File: src/rtl/slew_brownout_monitor_pkg.sv
// bod_pkg: shared state encoding, width helper and default parameters for the brownout monitor
package bod_pkg;
  typedef enum logic [1:0] {ARMED, PENDING, TRIPPED} bod_state_t;
  localparam int BOD_NUM_CH  = 2;
  localparam int BOD_ADC_W   = 20;
  localparam int BOD_LIMIT_W = 12;
  localparam int BOD_DEPTH   = 4;
  localparam int BOD_CONFIRM = 2;
  localparam int BOD_HOLD    = 8;
  function automatic int bod_clog2(input int n);
    return (n <= 2) ? 1 : $clog2(n);
  endfunction
endpackage

File: src/rtl/slew_brownout_monitor_channel.sv
// slew_brownout_channel: one rail's sample history, fall computation and ARMED/PENDING/TRIPPED FSM
//   i_accept    sample for this channel accepted this cycle (already qualified by bod_warn)
//   i_warn      soft-BOD enable; low invalidates history and re-arms
//   i_crit      hard BOD; forces TRIPPED while high
//   i_data      sample value, i_limit max allowed fall over DEPTH samples
//   o_drop      fall of i_data versus the oldest stored sample
//   o_trip_next next-state TRIPPED decode, o_brownout registered TRIPPED flag
module slew_brownout_channel import bod_pkg::*; #(
  parameter int ADC_W   = BOD_ADC_W,
  parameter int LIMIT_W = BOD_LIMIT_W,
  parameter int DEPTH   = BOD_DEPTH,
  parameter int CONFIRM = BOD_CONFIRM,
  parameter int HOLD    = BOD_HOLD
) (
  input  logic               clk,
  input  logic               rst_n,
  input  logic               i_accept,
  input  logic               i_warn,
  input  logic               i_crit,
  input  logic [ADC_W-1:0]   i_data,
  input  logic [LIMIT_W-1:0] i_limit,
  output logic [ADC_W-1:0]   o_drop,
  output logic               o_trip_next,
  output logic               o_brownout
);
  localparam int PW = bod_clog2(DEPTH);
  localparam int FW = bod_clog2(DEPTH + 1);
  localparam int VW = bod_clog2(CONFIRM + 1);
  localparam int HW = bod_clog2(HOLD + 1);
  logic [ADC_W-1:0] r_hist [DEPTH];
  logic [PW-1:0]    r_ptr;
  logic [FW-1:0]    r_fill;
  bod_state_t       r_state, w_state;
  logic [VW-1:0]    r_vcnt, w_vcnt;
  logic [HW-1:0]    r_hcnt, w_hcnt;
  logic [ADC_W-1:0] w_old;
  logic             w_full, w_viol;
  // r_ptr always addresses the oldest entry, which is also the slot the new sample overwrites
  assign w_old       = r_hist[r_ptr];
  assign o_drop      = (w_old > i_data) ? w_old - i_data : '0;
  assign w_full      = r_fill == FW'(DEPTH);
  assign w_viol      = w_full && (o_drop > ADC_W'(i_limit));
  assign o_trip_next = w_state == TRIPPED;
  always_comb begin
    w_state = r_state;
    w_vcnt  = r_vcnt;
    w_hcnt  = r_hcnt;
    if (i_crit) begin
      w_state = TRIPPED;
      w_vcnt  = '0;
      w_hcnt  = '0;
    end else if (!i_warn) begin
      w_state = ARMED;
      w_vcnt  = '0;
      w_hcnt  = '0;
    end else if (i_accept) begin
      case (r_state)
        ARMED: if (w_viol) begin
          w_state = (CONFIRM == 1) ? TRIPPED : PENDING;
          w_vcnt  = (CONFIRM == 1) ? '0 : VW'(1);
          w_hcnt  = '0;
        end
        PENDING: if (w_viol) begin
          w_vcnt = r_vcnt + 1'b1;
          if (w_vcnt == VW'(CONFIRM)) begin
            w_state = TRIPPED;
            w_vcnt  = '0;
            w_hcnt  = '0;
          end
        end else begin
          w_state = ARMED;
          w_vcnt  = '0;
        end
        TRIPPED: if (w_viol) w_hcnt = '0;
        else begin
          w_hcnt = r_hcnt + 1'b1;
          if (w_hcnt == HW'(HOLD)) begin
            w_state = ARMED;
            w_hcnt  = '0;
          end
        end
        default: w_state = ARMED;
      endcase
    end
  end
  always_ff @(posedge clk or negedge rst_n) begin
    if (!rst_n) begin
      for (int k = 0; k < DEPTH; k++) r_hist[k] <= '0;
      r_ptr      <= '0;
      r_fill     <= '0;
      r_state    <= ARMED;
      r_vcnt     <= '0;
      r_hcnt     <= '0;
      o_brownout <= 1'b0;
    end else begin
      r_state    <= w_state;
      r_vcnt     <= w_vcnt;
      r_hcnt     <= w_hcnt;
      o_brownout <= o_trip_next;
      if (!i_warn) r_fill <= '0;
      else if (i_accept) begin
        r_hist[r_ptr] <= i_data;
        r_ptr         <= (r_ptr == PW'(DEPTH - 1)) ? '0 : r_ptr + 1'b1;
        if (!w_full) r_fill <= r_fill + 1'b1;
      end
    end
  end
endmodule

File: src/rtl/slew_brownout_monitor.sv
// slew_brownout_monitor: multi-channel rate-of-fall brownout detector on a time-multiplexed ADC stream
//   i_adc_valid/i_adc_ch/i_adc_data  sample stream, out-of-range channels ignored
//   i_rate_limit                     max allowed fall over DEPTH samples
//   i_bod_warn/i_bod_crit            per-channel slope enable and hard-BOD override
//   o_brownout/o_brownout_any        registered per-channel flags and their OR
//   o_drop/o_drop_ch                 last computed fall and its channel (debug)
module slew_brownout_monitor import bod_pkg::*; #(
  parameter int NUM_CH  = BOD_NUM_CH,
  parameter int ADC_W   = BOD_ADC_W,
  parameter int LIMIT_W = BOD_LIMIT_W,
  parameter int DEPTH   = BOD_DEPTH,
  parameter int CONFIRM = BOD_CONFIRM,
  parameter int HOLD    = BOD_HOLD,
  localparam int CH_W   = bod_clog2(NUM_CH)
) (
  input  logic               clk,
  input  logic               rst_n,
  input  logic               i_adc_valid,
  input  logic [CH_W-1:0]    i_adc_ch,
  input  logic [ADC_W-1:0]   i_adc_data,
  input  logic [LIMIT_W-1:0] i_rate_limit,
  input  logic [NUM_CH-1:0]  i_bod_warn,
  input  logic [NUM_CH-1:0]  i_bod_crit,
  output logic [NUM_CH-1:0]  o_brownout,
  output logic               o_brownout_any,
  output logic [ADC_W-1:0]   o_drop,
  output logic [CH_W-1:0]    o_drop_ch
);
  logic [NUM_CH-1:0] w_accept, w_trip_next;
  logic [ADC_W-1:0]  w_drop [NUM_CH];
  logic [ADC_W-1:0]  w_sel_drop;
  for (genvar c = 0; c < NUM_CH; c++) begin : g_ch
    assign w_accept[c] = i_adc_valid && (i_adc_ch == CH_W'(c)) && i_bod_warn[c];
    slew_brownout_channel #(
      .ADC_W(ADC_W), .LIMIT_W(LIMIT_W), .DEPTH(DEPTH), .CONFIRM(CONFIRM), .HOLD(HOLD)
    ) u_ch (
      .clk(clk),
      .rst_n(rst_n),
      .i_accept(w_accept[c]),
      .i_warn(i_bod_warn[c]),
      .i_crit(i_bod_crit[c]),
      .i_data(i_adc_data),
      .i_limit(i_rate_limit),
      .o_drop(w_drop[c]),
      .o_trip_next(w_trip_next[c]),
      .o_brownout(o_brownout[c])
    );
  end
  always_comb begin
    w_sel_drop = '0;
    for (int k = 0; k < NUM_CH; k++) if (w_accept[k]) w_sel_drop = w_drop[k];
  end
  always_ff @(posedge clk or negedge rst_n) begin
    if (!rst_n) begin
      o_brownout_any <= 1'b0;
      o_drop         <= '0;
      o_drop_ch      <= '0;
    end else begin
      o_brownout_any <= |w_trip_next;
      if (|w_accept) begin
        o_drop    <= w_sel_drop;
        o_drop_ch <= i_adc_ch;
      end
    end
  end
endmodule

File: config.mk
export PLATFORM = asap7
export DESIGN_NAME = slew_brownout_monitor
export DESIGN_NICKNAME = d
export VERILOG_FILES = /design/src/rtl/slew_brownout_monitor_pkg.sv /design/src/rtl/slew_brownout_monitor_channel.sv /design/src/rtl/slew_brownout_monitor.sv
export SDC_FILE = /design/constraint.sdc
export NUM_CORES = 1
export LEC_CHECK = 0
export BUFFER_PORTS_ARGS = -buffer_cell BUFx2_ASAP7_75t_R
export CORE_MARGIN = 1
export CORE_UTILIZATION = 53
export CORNER = TC
export DETAILED_ROUTE_END_ITERATION = 12
export GPL_TIMING_DRIVEN = 0
export HOLD_SLACK_MARGIN = 3.0
export PLACE_DENSITY = 0.72
export SYNTH_ARGS = -nofsm -noshare
export SYNTH_HDL_FRONTEND = slang
export SYNTH_SLANG_ARGS = --single-unit
File: constraint.sdc
# times in ps, capacitances in fF
create_clock -name clk -period 1100 [get_ports clk]
set_clock_uncertainty 20 [all_clocks]
set_input_delay 330 -clock clk [delete_from_list [all_inputs] [get_ports clk]]
set_output_delay 330 -clock clk [all_outputs]
set_load 0.5 [all_outputs]
# Word-level counts from Yosys, hierarchy flattened
# Index checks and enable logic that the tools add are counted.
# totals
reg_bits	210
in_bits	40
output_inout_bits	24
word_cells	168
# classes
add_sub_neg	10
order_cmp	8
eq_ne	30
muxes	74
bitwise_logic	3
reduce_logical	20
# ops
op	count
20-bit two-way mux	10
80-bit bitwise mux	2
20-bit binary-select mux with 2-bit select	2
20-bit demux with 2-bit select	2
4-bit two-way mux	16
2-bit two-way mux	30
20-bit by 12-bit > comparator with 1-bit output	2
20-bit > comparator	2
20-bit subtractor	2
4-bit by 3-bit inequality test with 1-bit output (second input constant)	6
4-bit one-hot mux with 3 select lines	2
3-bit two-way mux	6
2-bit == test (second input constant)	8
2-bit one-hot mux with 3 select lines	2
5-bit by 1-bit inequality test with 1-bit output (second input constant)	2
5-bit AND reduction	2
2-bit by 1-bit adder with 2-bit output (second input constant)	4
4-bit by 1-bit adder with 4-bit output (second input constant)	2
4-bit == test (second input constant)	2
1-bit logical AND	8
4-bit by 1-bit inequality test with 1-bit output (second input constant)	2
2-bit one-hot mux with 2 select lines	2
2-bit AND reduction	4
3-bit by 1-bit adder with 3-bit output (second input constant)	2
other kinds (12)	23

# Longest topological paths before layout
# Gate-level depths: netlist of the first run.
# depth
word_depth	15
ltp_mapped	25
mapped_depth_nobuf	21

# Hierarchy
# A second synthesis of the first run with hierarchy kept.
# unflattened
hier_cells	1706
hier_area_um2	230.889
# modules_own_cells
module	n_inst	cells_each	area_each_um2	seq_area_each_um2
slew_brownout_channel at g_ch[1].u_ch	1	819	109.190	35.634
slew_brownout_channel at g_ch[0].u_ch	1	806	107.323	35.634
slew_brownout_monitor	1	81	14.376	8.340

# Least setup slack after synthesis of the first run
# Ideal clock, no wire load.
# synth_path
path_type	input-to-reg
from	in i_adc_data[0]
to	reg g_ch[1].u_ch.r_hcnt[1]
setup_ps	19.0
arrival_time_ps	907.2
t_required_ps	1061.0
slack_ps	153.9
stages	19
path_buffers	1
path_cell_list	BUFx2 AND2x2 FAx1 FAx1 INVx1 NAND2x1 OAI22x1 OA31x2 AO31x2 AO21x1 XNOR2x2 OR3x1 AOI22x1 OA211x2 OA211x2 AO211x2 AO21x1 AND5x1 AO211x2
# synth_between
elab_chain_len	9
word_cells_on_any_way	13
cone_classes	1 x add/sub; 2 x order compare; 2 x eq/ne; 6 x mux; 2 x reduce/logical
# synth_rtl
element	line	rtl
from (decl)	slew_brownout_monitor.sv:20	input logic [ADC_W-1:0] i_adc_data,
20-bit subtractor or 20-bit > comparator (tied branches)	slew_brownout_monitor_channel.sv:40	assign o_drop = (w_old > i_data) ? w_old - i_data : '0;
20-bit two-way mux *	slew_brownout_monitor_channel.sv:40	
20-bit by 12-bit > comparator with 1-bit output *	slew_brownout_monitor_channel.sv:42	assign w_viol = w_full && (o_drop > ADC_W'(i_limit));
1-bit logical AND *	slew_brownout_monitor_channel.sv:42	
4-bit two-way mux	slew_brownout_monitor_channel.sv:74	TRIPPED: if (w_viol) w_hcnt = '0;
4-bit one-hot mux with 3 select lines	slew_brownout_monitor_channel.sv:57	case (r_state)
4-bit two-way mux	slew_brownout_monitor_channel.sv:56	end else if (i_accept) begin
4-bit two-way mux	slew_brownout_monitor_channel.sv:52	end else if (!i_warn) begin
4-bit two-way mux	slew_brownout_monitor_channel.sv:48	if (i_crit) begin
to (signal assigned)	slew_brownout_monitor_channel.sv:98	r_hcnt <= w_hcnt;
to (decl)	slew_brownout_monitor_channel.sv:35	logic [HW-1:0] r_hcnt, w_hcnt;
# Every way passes the cells marked *; elsewhere a longest branch is shown, timed or not. The select of a mux whose other input is x is not followed.
# A chain may end at the register's enable or synchronous reset.

# Final worst setup path of the first run
# Same ends and word-level chain as after synthesis.

==> results.txt, run 1 <==
outcome = finished, final reports clean
most frequent cells in the layout = AO21x1 (211), DFFASRHQNx1 (210), TIEHIx1 (210)
Fin. Hold Viols = 0
crit path launch = i_adc_data[0]
Syn Inst Count = 1699
relative slew slack = 41.45%
area leader, netlist = DFFASRHQNx1
reg2reg setup slack = 213 ps
Initial DRT Pass Iterations = 6
initial drt markers = 404
worst hold stages = 1
TritonCTS Buffers = 28
vias in the first global route = 15.13k
fmax = 1059 MHz
warnings from Yosys = 1
Core ar. = 422.2 µm²
RSZ-0062 raised after global routing = no
hold buffers post-CTS = 0
global-route wire length before repair = 8.319 mm
ANT cells = 0
Max FO, Critical Path = 10
reg2reg path depth = 24
Post-Place Cells = 2118
CTS tree = built
Post-Synthesis Cell Area = 226.0 µm²
Util after Layout = 59.84%
share of cells above drive strength 1 = 31.89%
num rows = 76
Yosys top cell area share = 35.22%
Setup TNS Final = 0 ps
# clock sinks = 210
Final setup viols = 0
Netlist cell types = 48
Die Wd = 22.65 µm
die height = 22.65 µm
detailed placement HPWL = 4.246 mm
GPL Wtd Cong = 0.6023
Hold Path Class = reg2reg
via-per-instance ratio = 7.952
critical path startpoint category = input pin
WS Path Type = in2reg
DRC errors left = 0
Initial Utilization = 53.53%
sequential cell area fraction in the yosys report = 35.22%
#FFs+latches synth = 210
Cell Pwr Density = 8016 nW/µm²
via count = 17.24k
worst-case hold slack = 35.02 ps
Reg clk slew, reported paths = 15 ps
commonest non-fill, non-tap cell in the layout = AO21x1
CP endpoint kind = flop
GR Overflow Total = 0
Crit path required time = 1165 ps
die area = 513.0 µm²
Area growth syn-to-layout = 11.79%
max-cap violations = 0
post-CTS setup buffer count = 0
nets@finish = 2039
Avg Cell Area, Syn = 0.1330 µm²
WL/cell = 2.546 µm
actual slew at the worst max-slew pin = 187.4 ps
Boundary Pins = 64
period utilization = 85.83%
ANT nets after route = 0
final wirelength = 5.519 mm
# H-tree levels = 1
largest net degree at the start of global routing = 73
worst skew pair latency = 107 ps
CTS root buffer = BUFx4
post-cts repair resize count = 0
Reg2Reg Launch Point = g_ch[1].u_ch.r_ptr[1]$_DFFE_PN0P_
PortBufs = 55
data arrival time of the critical path = 1009 ps
total track usage = 12.78%
peak supply drop = 2.947 mV
Layout Cells excl Fill = 2168
max-slew violations = 0
clock tree buffer depth = 3
dominant cells by area after synthesis = DFFASRHQNx1 (35%), AO21x1 (8.2%), NOR2x1 (7.1%)
fin crit period = 944.1 ps
hold path startpoint = g_ch[0].u_ch.r_hcnt[3]$_DFFE_PN0P_
Leak = 0.1674 µW
==> sequential cells by signal (all words and copies together) (netlist names) <==
register / cells
o_drop: 20
g_ch.u_ch.r_ptr: 4
g_ch.u_ch.r_state: 4
g_ch.u_ch.r_hcnt: 8
o_brownout_any: 1
g_ch.u_ch.r_hist: 160
g_ch.u_ch.r_vcnt: 4
g_ch.u_ch.r_fill: 6
o_drop_ch: 1
g_ch.u_ch.o_brownout: 2
==> critical path, cell delays in order <==
cell,delay (ps)
BUFx2,20
BUFx2,34
AND2x2,31
FAx1,56
FAx1,55
INVx1,29
NAND2x1,15
OAI22x1,19
OA31x2,35
AO31x2,27
AO21x1,36
XNOR2x2,52
OR3x1,34
AOI22x1,15
OA211x2,32
OA211x2,28
AO211x2,34
AO21x1,41
AND5x1,47
AO211x2,26
==> layout make-up <==
cell class | count | area [µm²]
Buffer | 109 | 8.923
Inverter | 158 | 6.926
Sequential cell | 210 | 79.61
Fill cell | 2243 | 169.5
Clock inverter | 3 | 0.4957
Tie cell | 210 | 9.185
Tap cell | 152 | 4.432
Clock buffer | 47 | 7.173
Multi-Input combinational cell | 1221 | 130.5
Timing Repair Buffer | 58 | 5.395
==> power by group <==
part / total [µW] / internal [µW] / switching [µW]
clock network: 211 / 124 / 87.4
logic: 1370 / 663 / 708
registers: 443 / 364 / 78.5
total: 2030 / 1150 / 873
==> synthesized netlist by cell type (all sizes together) <==
cell type  count
OR4           12
XOR2          12
NOR3          13
AND3          38
AOI211         7
FA             3
AOI21         24
AND5           6
OA33           1
OA21          73
OR5            1
AO32          19
XNOR2         47
BUF          109
OAI21         40
DFFASRHQN    210
OA211         82
OR2           38
AO22           4
NAND3          7
AO21         212
TIEHI          1
OAI22         10
AO222          7
OR3           43
MAJ           31
AOI221         4
AND4          13
INV          158
AO221         18
OA22           2
AND2          92
NOR2         183
AO211         23
AOI22         14
OA222          4
NAND2        127
OA31           5
AO31           6
==> path summary, 6_finish.rpt <==
| path | end |
|---|---|
| hold / removal | g_ch[0].u_ch.r_hcnt[3]$_DFFE_PN0P_ |
| max in group asynchronous | g_ch[0].u_ch.r_hist[44]$_DFFE_PN0P_ |
| setup / recovery | g_ch[1].u_ch.r_hcnt[1]$_DFFE_PN0P_ |
| setup reg to reg | g_ch[1].u_ch.r_hcnt[1]$_DFFE_PN0P_ |
| min in group asynchronous | g_ch[1].u_ch.r_hcnt[0]$_DFFE_PN0P_ |
| hold reg to reg | g_ch[0].u_ch.r_hcnt[3]$_DFFE_PN0P_ |
==> cells by family (layout without fill, tap and decap cells) <==
group	after synthesis	count (layout)	share of synthesized area, %
AO/OA/AOI/OAI	555	555	28.39
XOR/XNOR	59	59	4.193
adder cells (fa/ha/maj)	34	34	2.071
buffers and inverters	267	375	7.012
flip-flops	210	210	35.22
other	1	210	0.01935
AND/OR/NAND/NOR	573	573	23.09
==> per-stage QoR <==
step                total power [µW]  setup slack, ps  instance area, µm²
detailed placement              1803            57.19               245.0
floorplan                       1619            153.9               235.1
global placement                1790            58.89               243.6
global route                    2087            147.0               252.6
CTS                             2014            164.4               252.6
finish                          2025            155.9               252.6
==> per-layer routing <==
layer  routed length (µm)  track usage (%)  up-vias
M1                      -                -     6254
M2                   1930            30.05     9682
M3                   2836            27.59     1197
M4                    632            2.467      105
M5                    119            1.945        2
M6                      0                0        0
M7                      0                0        -
(Power assumes the default switching activity.)
==> run 2, diff against run 1 <==
--- a/config.mk
+++ b/config.mk
@@ -6,6 +6,7 @@
 export NUM_CORES = 1
 export LEC_CHECK = 0
 export BUFFER_PORTS_ARGS = -buffer_cell BUFx2_ASAP7_75t_R
+export CORE_ASPECT_RATIO = 1.1
 export CORE_MARGIN = 1
 export CORE_UTILIZATION = 53
 export CORNER = TC
==> run 2 against run 1 <==
Register-to-register slack got worse by 9 ps. Routed wire length fell by 2.8%. Count of clock-buffer cells in the layout fell by 27. Critical path depth did not move. Combinational power barely moved. Clock power fell by 14%. Critical endpoint unchanged. Largest cell class unchanged.
==> results.txt, run 2 (synthesized netlist as in run 1, its figures left out) <==
outcome = finished, final reports clean
actual slew at the worst max-slew pin = 204.8 ps (+17.39 ps)
Tot Pwr = 1989 µW (-1.8%)
GR Overflow Total = 0 (unchanged)
M4 Routed Length = 518 µm (-18%)
Cell Pwr Density = 7931 nW/µm² (-1.1%)
post-cts repair resize count = 0 (unchanged)
WL M2 = 1.906 mm (-1.2%)
Max FO, Critical Path = 10 (unchanged)
Fin. Hold Viols = 0 (unchanged)
Worst path max stage delay = 59 ps (+3 ps)
most frequent cells in the layout = AO21x1 (211), DFFASRHQNx1 (210), TIEHIx1 (210)
detailed placement HPWL = 4.189 mm (-1.3%)
initial drt markers = 355 (-12%)
Area growth syn-to-layout = 10.98%
Initial Utilization = 53.91% (+0.37 points)
fmax = 1027 MHz (-3.1%)
vias in the first global route = 15.03k (-0.65%)
via count = 16.95k (-1.7%)
Final setup viols = 0 (unchanged)
RSZ-0062 raised after global routing = no
critical path startpoint category = input pin
combinational share of power = 68.6% (+0.9 points)
largest registers = g_ch.u_ch.r_hist (160), o_drop (20), g_ch.u_ch.r_hcnt (8)
Die Wd = 21.69 µm (-4.2%)
period utilization = 88.54% (+2.7 points)
fillers = 2281 (+1.7%)
max FFs per register = 160 (unchanged)
Top reg by flops = g_ch.u_ch.r_hist
Pint = 1126 µW (-2.2%)
global-route wire length before repair = 8.176 mm (-1.7%)
slowest stage cell, crit path = FAx1
WS Path Type = in2reg
commonest non-fill, non-tap cell in the layout = AO21x1
DRC errors left = 0 (unchanged)
WL/cell = 2.496 µm (-1.9%)
Final Cell Area = 250.8 µm² (-0.72%)
ANT nets after route = 0 (unchanged)
final wirelength = 5.362 mm (-2.8%)
Boundary Pins = 64 (unchanged)
peak supply drop = 2.566 mV (-13%)
data arrival time of the critical path = 1016 ps (+7 ps)
Crit path required time = 1142 ps (-23 ps)
PortBufs = 55 (unchanged)
via-per-instance ratio = 7.892 (-0.76%)
Setup TNS Final = 0 ps (unchanged)
worst skew pair latency = 84 ps (-23 ps)
Core ar. = 419.3 µm² (-0.69%)
Reg clk slew, reported paths = 15 ps (about the same)
share of cells above drive strength 1 = 31.01% (-0.89 points)
CTS root buffer = BUFx8
setup ws final = 126.1 ps (-29.77 ps)
max-slew violations = 0 (unchanged)
Leak = 0.1658 µW (-1.0%)
switching pwr = 863.1 µW (-1.2%)
DP Area = 245.1 µm² (about the same)
Hold Path Class = reg2reg
crit-path cells = BUFx2 > BUFx2 > AND2x2 > FAx1 > FAx1 > INVx1 > NAND2x1 > OAI22x1 > OA31x2 > AO31x2 > AO21x1 > XNOR2x2 > OR3x1 > AOI22x1 > OA211x2 > OA211x2 > AO211x2 > AO21x1 > AND5x1 > AO211x2
hold buffers post-CTS = 0 (unchanged)
ANT cells = 0 (unchanged)
reg2reg setup slack = 204 ps (-9 ps)
GPL Wtd Cong = 0.6239 (+3.6%)
relative slew slack = 36.01% (-5.4 points)
CP endpoint kind = flop
# clock sinks = 210 (unchanged)
# H-tree levels = 1 (unchanged)
Initial DRT Pass Iterations = 4 (-2)
nets@finish = 2025 (-0.69%)
dpl ws = 50.94 ps (-6.246 ps)
TritonCTS Buffers = 14 (-50%)
fin crit period = 973.9 ps (+29.77 ps)
clock group share of total power = 9.1% (-1.3 points)
M3 WL = 2.838 mm (about the same)
clock tree buffer depth = 3 (unchanged)
num rows = 79 (+3.9%)
die area = 513.1 µm² (about the same)
max-cap violations = 0 (unchanged)
post-CTS setup buffer count = 0 (unchanged)
CTS tree = built
total track usage = 12.37% (-0.41 points)
Seq pwr share = 22.3% (+0.4 points)
switching share of power = 43.39% (+0.25 points)
die height = 23.66 µm (+4.5%)
largest net degree at the start of global routing = 77 (+5.5%)
Util after Layout = 59.82% (about the same)
## run 2: changes by cell type in the layout (fill, tap and decap cells not counted), sizes merged
| cell | before | now |
|---|---|---|
| BUF | 214 | 187 |
| INV | 160 | 161 |
## run 2: metrics by stage
step,hold slack (ps),cells
6_report,35.29,2148
4_1_cts,35.92,2148
3_5_place_dp,36.35,2124
3_3_place_gp,35.42,2121
5_1_grt,38.06,2148
2_1_floorplan,33.56,1908
## run 2: cell type report
| cell class | count | area [µm²] | area share, % |
|---|---|---|---|
| repair buffers | 58 | 5.395 | 2.151 |
| tie cells | 210 | 9.185 | 3.662 |
| clock buffers | 20 | 5.103 | 2.035 |
| flip-flops and latches | 210 | 79.61 | 31.74 |
| multi-input cells | 1221 | 130.5 | 52.03 |
| plain buffers | 109 | 8.923 | 3.558 |
| well taps | 158 | 4.607 | 1.837 |
| inverters | 158 | 6.926 | 2.761 |
| clock inverters | 4 | 0.5686 | 0.2267 |
## run 2: critical path, delay by kind of cell
kind	cells	cell delay, ps
compound gates	10	298
simple gates	4	127
buf+inv	3	83
fa+ha+maj	2	113
xor+xnor	1	51
## run 2: path summary, 6_finish.rpt
kind / cells past startpoint / to / from
max: 20 / g_ch[1].u_ch.r_hcnt[1]$_DFFE_PN0P_ / i_adc_data[0]
min: 1 / g_ch[0].u_ch.r_hcnt[3]$_DFFE_PN0P_ / g_ch[0].u_ch.r_hcnt[3]$_DFFE_PN0P_
max reg2reg: 24 / g_ch[1].u_ch.r_hcnt[1]$_DFFE_PN0P_ / g_ch[1].u_ch.r_ptr[1]$_DFFE_PN0P_
min reg2reg: 1 / g_ch[0].u_ch.r_hcnt[3]$_DFFE_PN0P_ / g_ch[0].u_ch.r_hcnt[3]$_DFFE_PN0P_
max in group asynchronous: 4 / g_ch[0].u_ch.r_hist[15]$_DFFE_PN0P_ / rst_n
min in group asynchronous: 2 / o_drop[5]$_DFFE_PN0P_ / rst_n
## run 2: power groups by stage
stage	Combinational (µW)	Clock [µW]	Sequential, µW
floorplan	1180	0	438
global placement	1340	0	448
detailed placement	1350	0	447
CTS	1360	183	442
global route	1420	189	448
finish	1360	182	443
## run 2: metal layers
metal,global-route usage (%),vias up,part of all wire (%)
M1,-,6214,-
M2,28.42,9551,36
M3,27.77,1107,53
M4,1.706,79,9.7
M5,1.936,0,1.8
M6,0,0,0
M7,0,-,0
==> run 3, diff against run 2 <==
--- a/config.mk
+++ b/config.mk
@@ -16,4 +16,6 @@
 export PLACE_DENSITY = 0.72
 export SYNTH_ARGS = -nofsm -noshare
 export SYNTH_HDL_FRONTEND = slang
+export SYNTH_HIERARCHICAL = 1
+export SYNTH_MINIMUM_KEEP_SIZE = 0
 export SYNTH_SLANG_ARGS = --single-unit
==> run 3 against run 2 <==
Utilization fell by 0.33 points. Worst hold slack improved by 14 ps. Count of clock-buffer cells in the layout shrank 4. Final cell count increased by 0.51%. Critical path depth fell by 1. Clock power shrank 10%. Global-route usage shrank 0.20 points. Total power up 4.2%.
==> results.txt, run 3 <==
outcome = finished, final reports clean
worst hold stages = 2 (+1)
TritonCTS Buffers = 13 (-1)
relative slew slack = 39.51% (+3.5 points)
critical path startpoint category = input pin
Die Wd = 21.90 µm (+0.97%)
WL M2 = 1.952 mm (+2.4%)
Boundary Pins = 64 (unchanged)
Core ar. = 429.2 µm² (+2.4%)
worst skew pair latency = 82 ps (-2 ps)
ys flop type = DFFASRHQNx1
CP top delay family = compound AO/OA/AOI/OAI gates
detailed placement HPWL = 4.005 mm (-4.4%)
Initial DRT Pass Iterations = 4 (unchanged)
grt M4 use = 2.658% (+0.95 points)
slowest stage cell, crit path = FAx1
Reg2Reg Launch Point = g_ch[1].u_ch/r_ptr[1]$_DFFE_PN0P_
die height = 23.89 µm (+0.98%)
clock tree buffer depth = 3 (unchanged)
actual slew at the worst max-slew pin = 193.6 ps (-11.18 ps)
Setup TNS Final = 0 ps (unchanged)
Crit path required time = 1139 ps (-2 ps)
via-per-instance ratio = 7.913 (+0.28%)
ys async rst share = 100.0% (unchanged)
global routing usage on M3 = 24.58% (-3.2 points)
post-CTS setup buffer count = 0 (unchanged)
GR Overflow Total = 0 (unchanged)
sequential cell area fraction in the yosys report = 34.48% (-0.75 points)
most frequent cell after synthesis = DFFASRHQNx1
Cell Pwr Density = 8116 nW/µm² (+2.3%)
M4 Routed Length = 715 µm (+38%)
nets@finish = 2036 (+0.54%)
period utilization = 92.25% (+3.7 points)
M3 WL = 2.549 mm (-10%)
PortBufs = 62 (+13%)
crit-path cells = BUFx2 > INVx1 > FAx1 > FAx1 > AND2x2 > OA211x2 > AO21x1 > OA33x2 > AO32x1 > AO21x2 > XNOR2x1 > OA211x2 > OR3x1 > AO21x1 > OR3x1 > AO31x2 > AO221x1 > AOI22x1 > OR2x2
Reg clk slew, reported paths = 17 ps (+2 ps)
Util after Layout = 59.50% (-0.33 points)
ANT nets after route = 0 (unchanged)
WL/cell = 2.472 µm (-0.95%)
WHS Endpoint = g_ch[1].u_ch/r_hcnt[3]$_DFFE_PN0P_
fmax = 985.4 MHz (-4.0%)
most frequent cells in the layout = DFFASRHQNx1 (210), TIEHIx1 (210), INVx1 (181)
initial drt markers = 407 (+15%)
dominant cells by area after synthesis = DFFASRHQNx1 (34%), AO21x1 (6.4%), NOR2x1 (5.7%)
Leak = 0.1732 µW (+4.5%)
die area = 523.2 µm² (+2.0%)
Buf+Inv Stages, Crit Path = 2 (-1)
# clock sinks = 210 (unchanged)
max FFs per register = 160 (unchanged)
Yosys top cell area share = 34.48% (-0.75 points)
vias in the first global route = 15.06k (+0.20%)
Top reg by flops = g_ch.u_ch/r_hist
Hold Path Class = reg2reg
Worst path max stage delay = 68 ps (+10 ps)
fin crit period = 1015 ps (+40.87 ps)
Initial Utilization = 53.79% (-0.11 points)
CTS tree = built
#FFs+latches synth = 210 (unchanged)
Avg Cell Area, Syn = 0.1353 µm² (+1.7%)
largest registers = g_ch.u_ch/r_hist (160), o_drop (20), g_ch.u_ch/r_hcnt (8)
final wirelength = 5.338 mm (-0.45%)
Fin. Hold Viols = 0 (unchanged)
largest net degree at the start of global routing = 76 (-1.3%)
reg-to-reg critical path endpoint = o_brownout_any$_DFF_PN0_
ANT cells = 0 (unchanged)
Netlist cell types = 52 (+8.3%)
CP endpoint kind = flop
hold buffers post-CTS = 0 (unchanged)
Max FO, Critical Path = 13 (+3)
CTS root buffer = BUFx8
max-slew violations = 0 (unchanged)
GPL Wtd Cong = 0.5926 (-5.0%)
Syn Inst Count = 1706 (+0.41%)
area leader, netlist = DFFASRHQNx1
total track usage = 12.17% (-0.20 points)
WS Path Type = in2reg
Final setup viols = 0 (unchanged)
peak supply drop = 3.049 mV (+19%)
warnings from Yosys = 34 (+33)
M2 Usage GRT = 30.14% (+1.7 points)
busiest grt layer = M2
data arrival time of the critical path = 1054 ps (+39 ps)
reg2reg setup slack = 190 ps (-14 ps)
global-route wire length before repair = 8.151 mm (-0.31%)
RSZ-0062 raised after global routing = no
Post-Synthesis Cell Area = 230.9 µm² (+2.2%)
Area growth syn-to-layout = 10.61%
via count = 17.09k (+0.79%)
# H-tree levels = 1 (unchanged)
DRC errors left = 0 (unchanged)
synth cell count leaders = DFFASRHQNx1 (210), INVx1 (181), AO21x1 (168)
share of cells above drive strength 1 = 33.87% (+2.9 points)
fillers = 2278 (-0.13%)
hold path startpoint = g_ch[1].u_ch/r_hcnt[3]$_DFFE_PN0P_
post-cts repair resize count = 0 (unchanged)
reg2reg path depth = 23 (-4.2%)
num rows = 80 (+1.3%)
max-cap violations = 0 (unchanged)
-- run 3: cell types whose count changed after synthesis, moves of 11 or more --
cell	delta
AND2x2	-14
AND3x1	+11
AND4x1	+23
AO21x1	-43
AO31x2	+13
AO32x1	-13
BUFx2	-39
INVx1	+24
NAND2x1	+19
NOR2x1	-32
OA21x2	+22
OA222x2	+16
OAI21x1	-19
XOR2x2	+11
-- run 3: worst max-delay path by stage --
stage                                     to          start  slack (ps)  cells past startpoint
floorplan           o_brownout_any$_DFF_PN0_  i_adc_data[0]          97                     19
global placement    o_brownout_any$_DFF_PN0_  i_adc_data[1]          11                     19
detailed placement  o_brownout_any$_DFF_PN0_  i_adc_data[1]           8                     19
CTS                 o_brownout_any$_DFF_PN0_  i_adc_data[1]          88                     19
global route        o_brownout_any$_DFF_PN0_  i_adc_data[1]          60                     19
finish              o_brownout_any$_DFF_PN0_  i_adc_data[1]          85                     19
-- run 3: worst min-delay path, stage by stage, from the launching register on --
cell	delay [ps]
DFFASRHQNx1	57
INVx1	10
OA21x2	16
-- run 3: layout make-up --
class	count	area [µm²]	share of cell area (%)
flip-flops and latches	210	79.61	31.17
well taps	160	4.666	1.827
clock inverters	5	0.7144	0.2797
multi-input cells	1218	134.3	52.59
clock buffers	16	4.155	1.627
plain buffers	88	8.471	3.317
inverters	187	8.369	3.277
tie cells	210	9.185	3.597
repair buffers	65	5.905	2.312
-- run 3: cells by family (layout without fill, tap and decap cells) --
group | count (synthesis) | after routing | synth area share [%]
fa+ha+maj | 36 | 36 | 2.141
other cells | 3 | 210 | 0.05683
flops | 210 | 210 | 34.48
compound gates | 510 | 510 | 26.91
buf+inv | 275 | 361 | 7.294
xor+xnor | 81 | 81 | 5.639
simple gates | 591 | 591 | 23.48
-- run 3: where the power goes --
part / leakage, µW / internal (µW) / switching (µW)
logic: 0.127 / 748 / 719
clock network: 0.00699 / 81.7 / 81.7
registers: 0.0388 / 368 / 73.9
-- run 3: through the flow --
stage	cells	hold WS, ps	setup WS [ps]	area [µm²]	power (µW)
6_report	2159	48.85	85.22	255.4	2073
5_1_grt	2159	51.95	59.72	255.4	2143
4_1_cts	2159	48.50	88.10	255.4	2068
3_5_place_dp	2138	48.60	8.155	250.5	1905
3_3_place_gp	2135	48.19	11.45	249.1	1891
2_1_floorplan	1913	45.17	97.05	239.9	1724
-- run 3: routing by layer --
layer	vias to the layer above	part of all wire, %
M2	9570	37
M5	0	2.3
M4	74	13
M6	0	0
M7	-	0
M1	6255	-
M3	1186	48
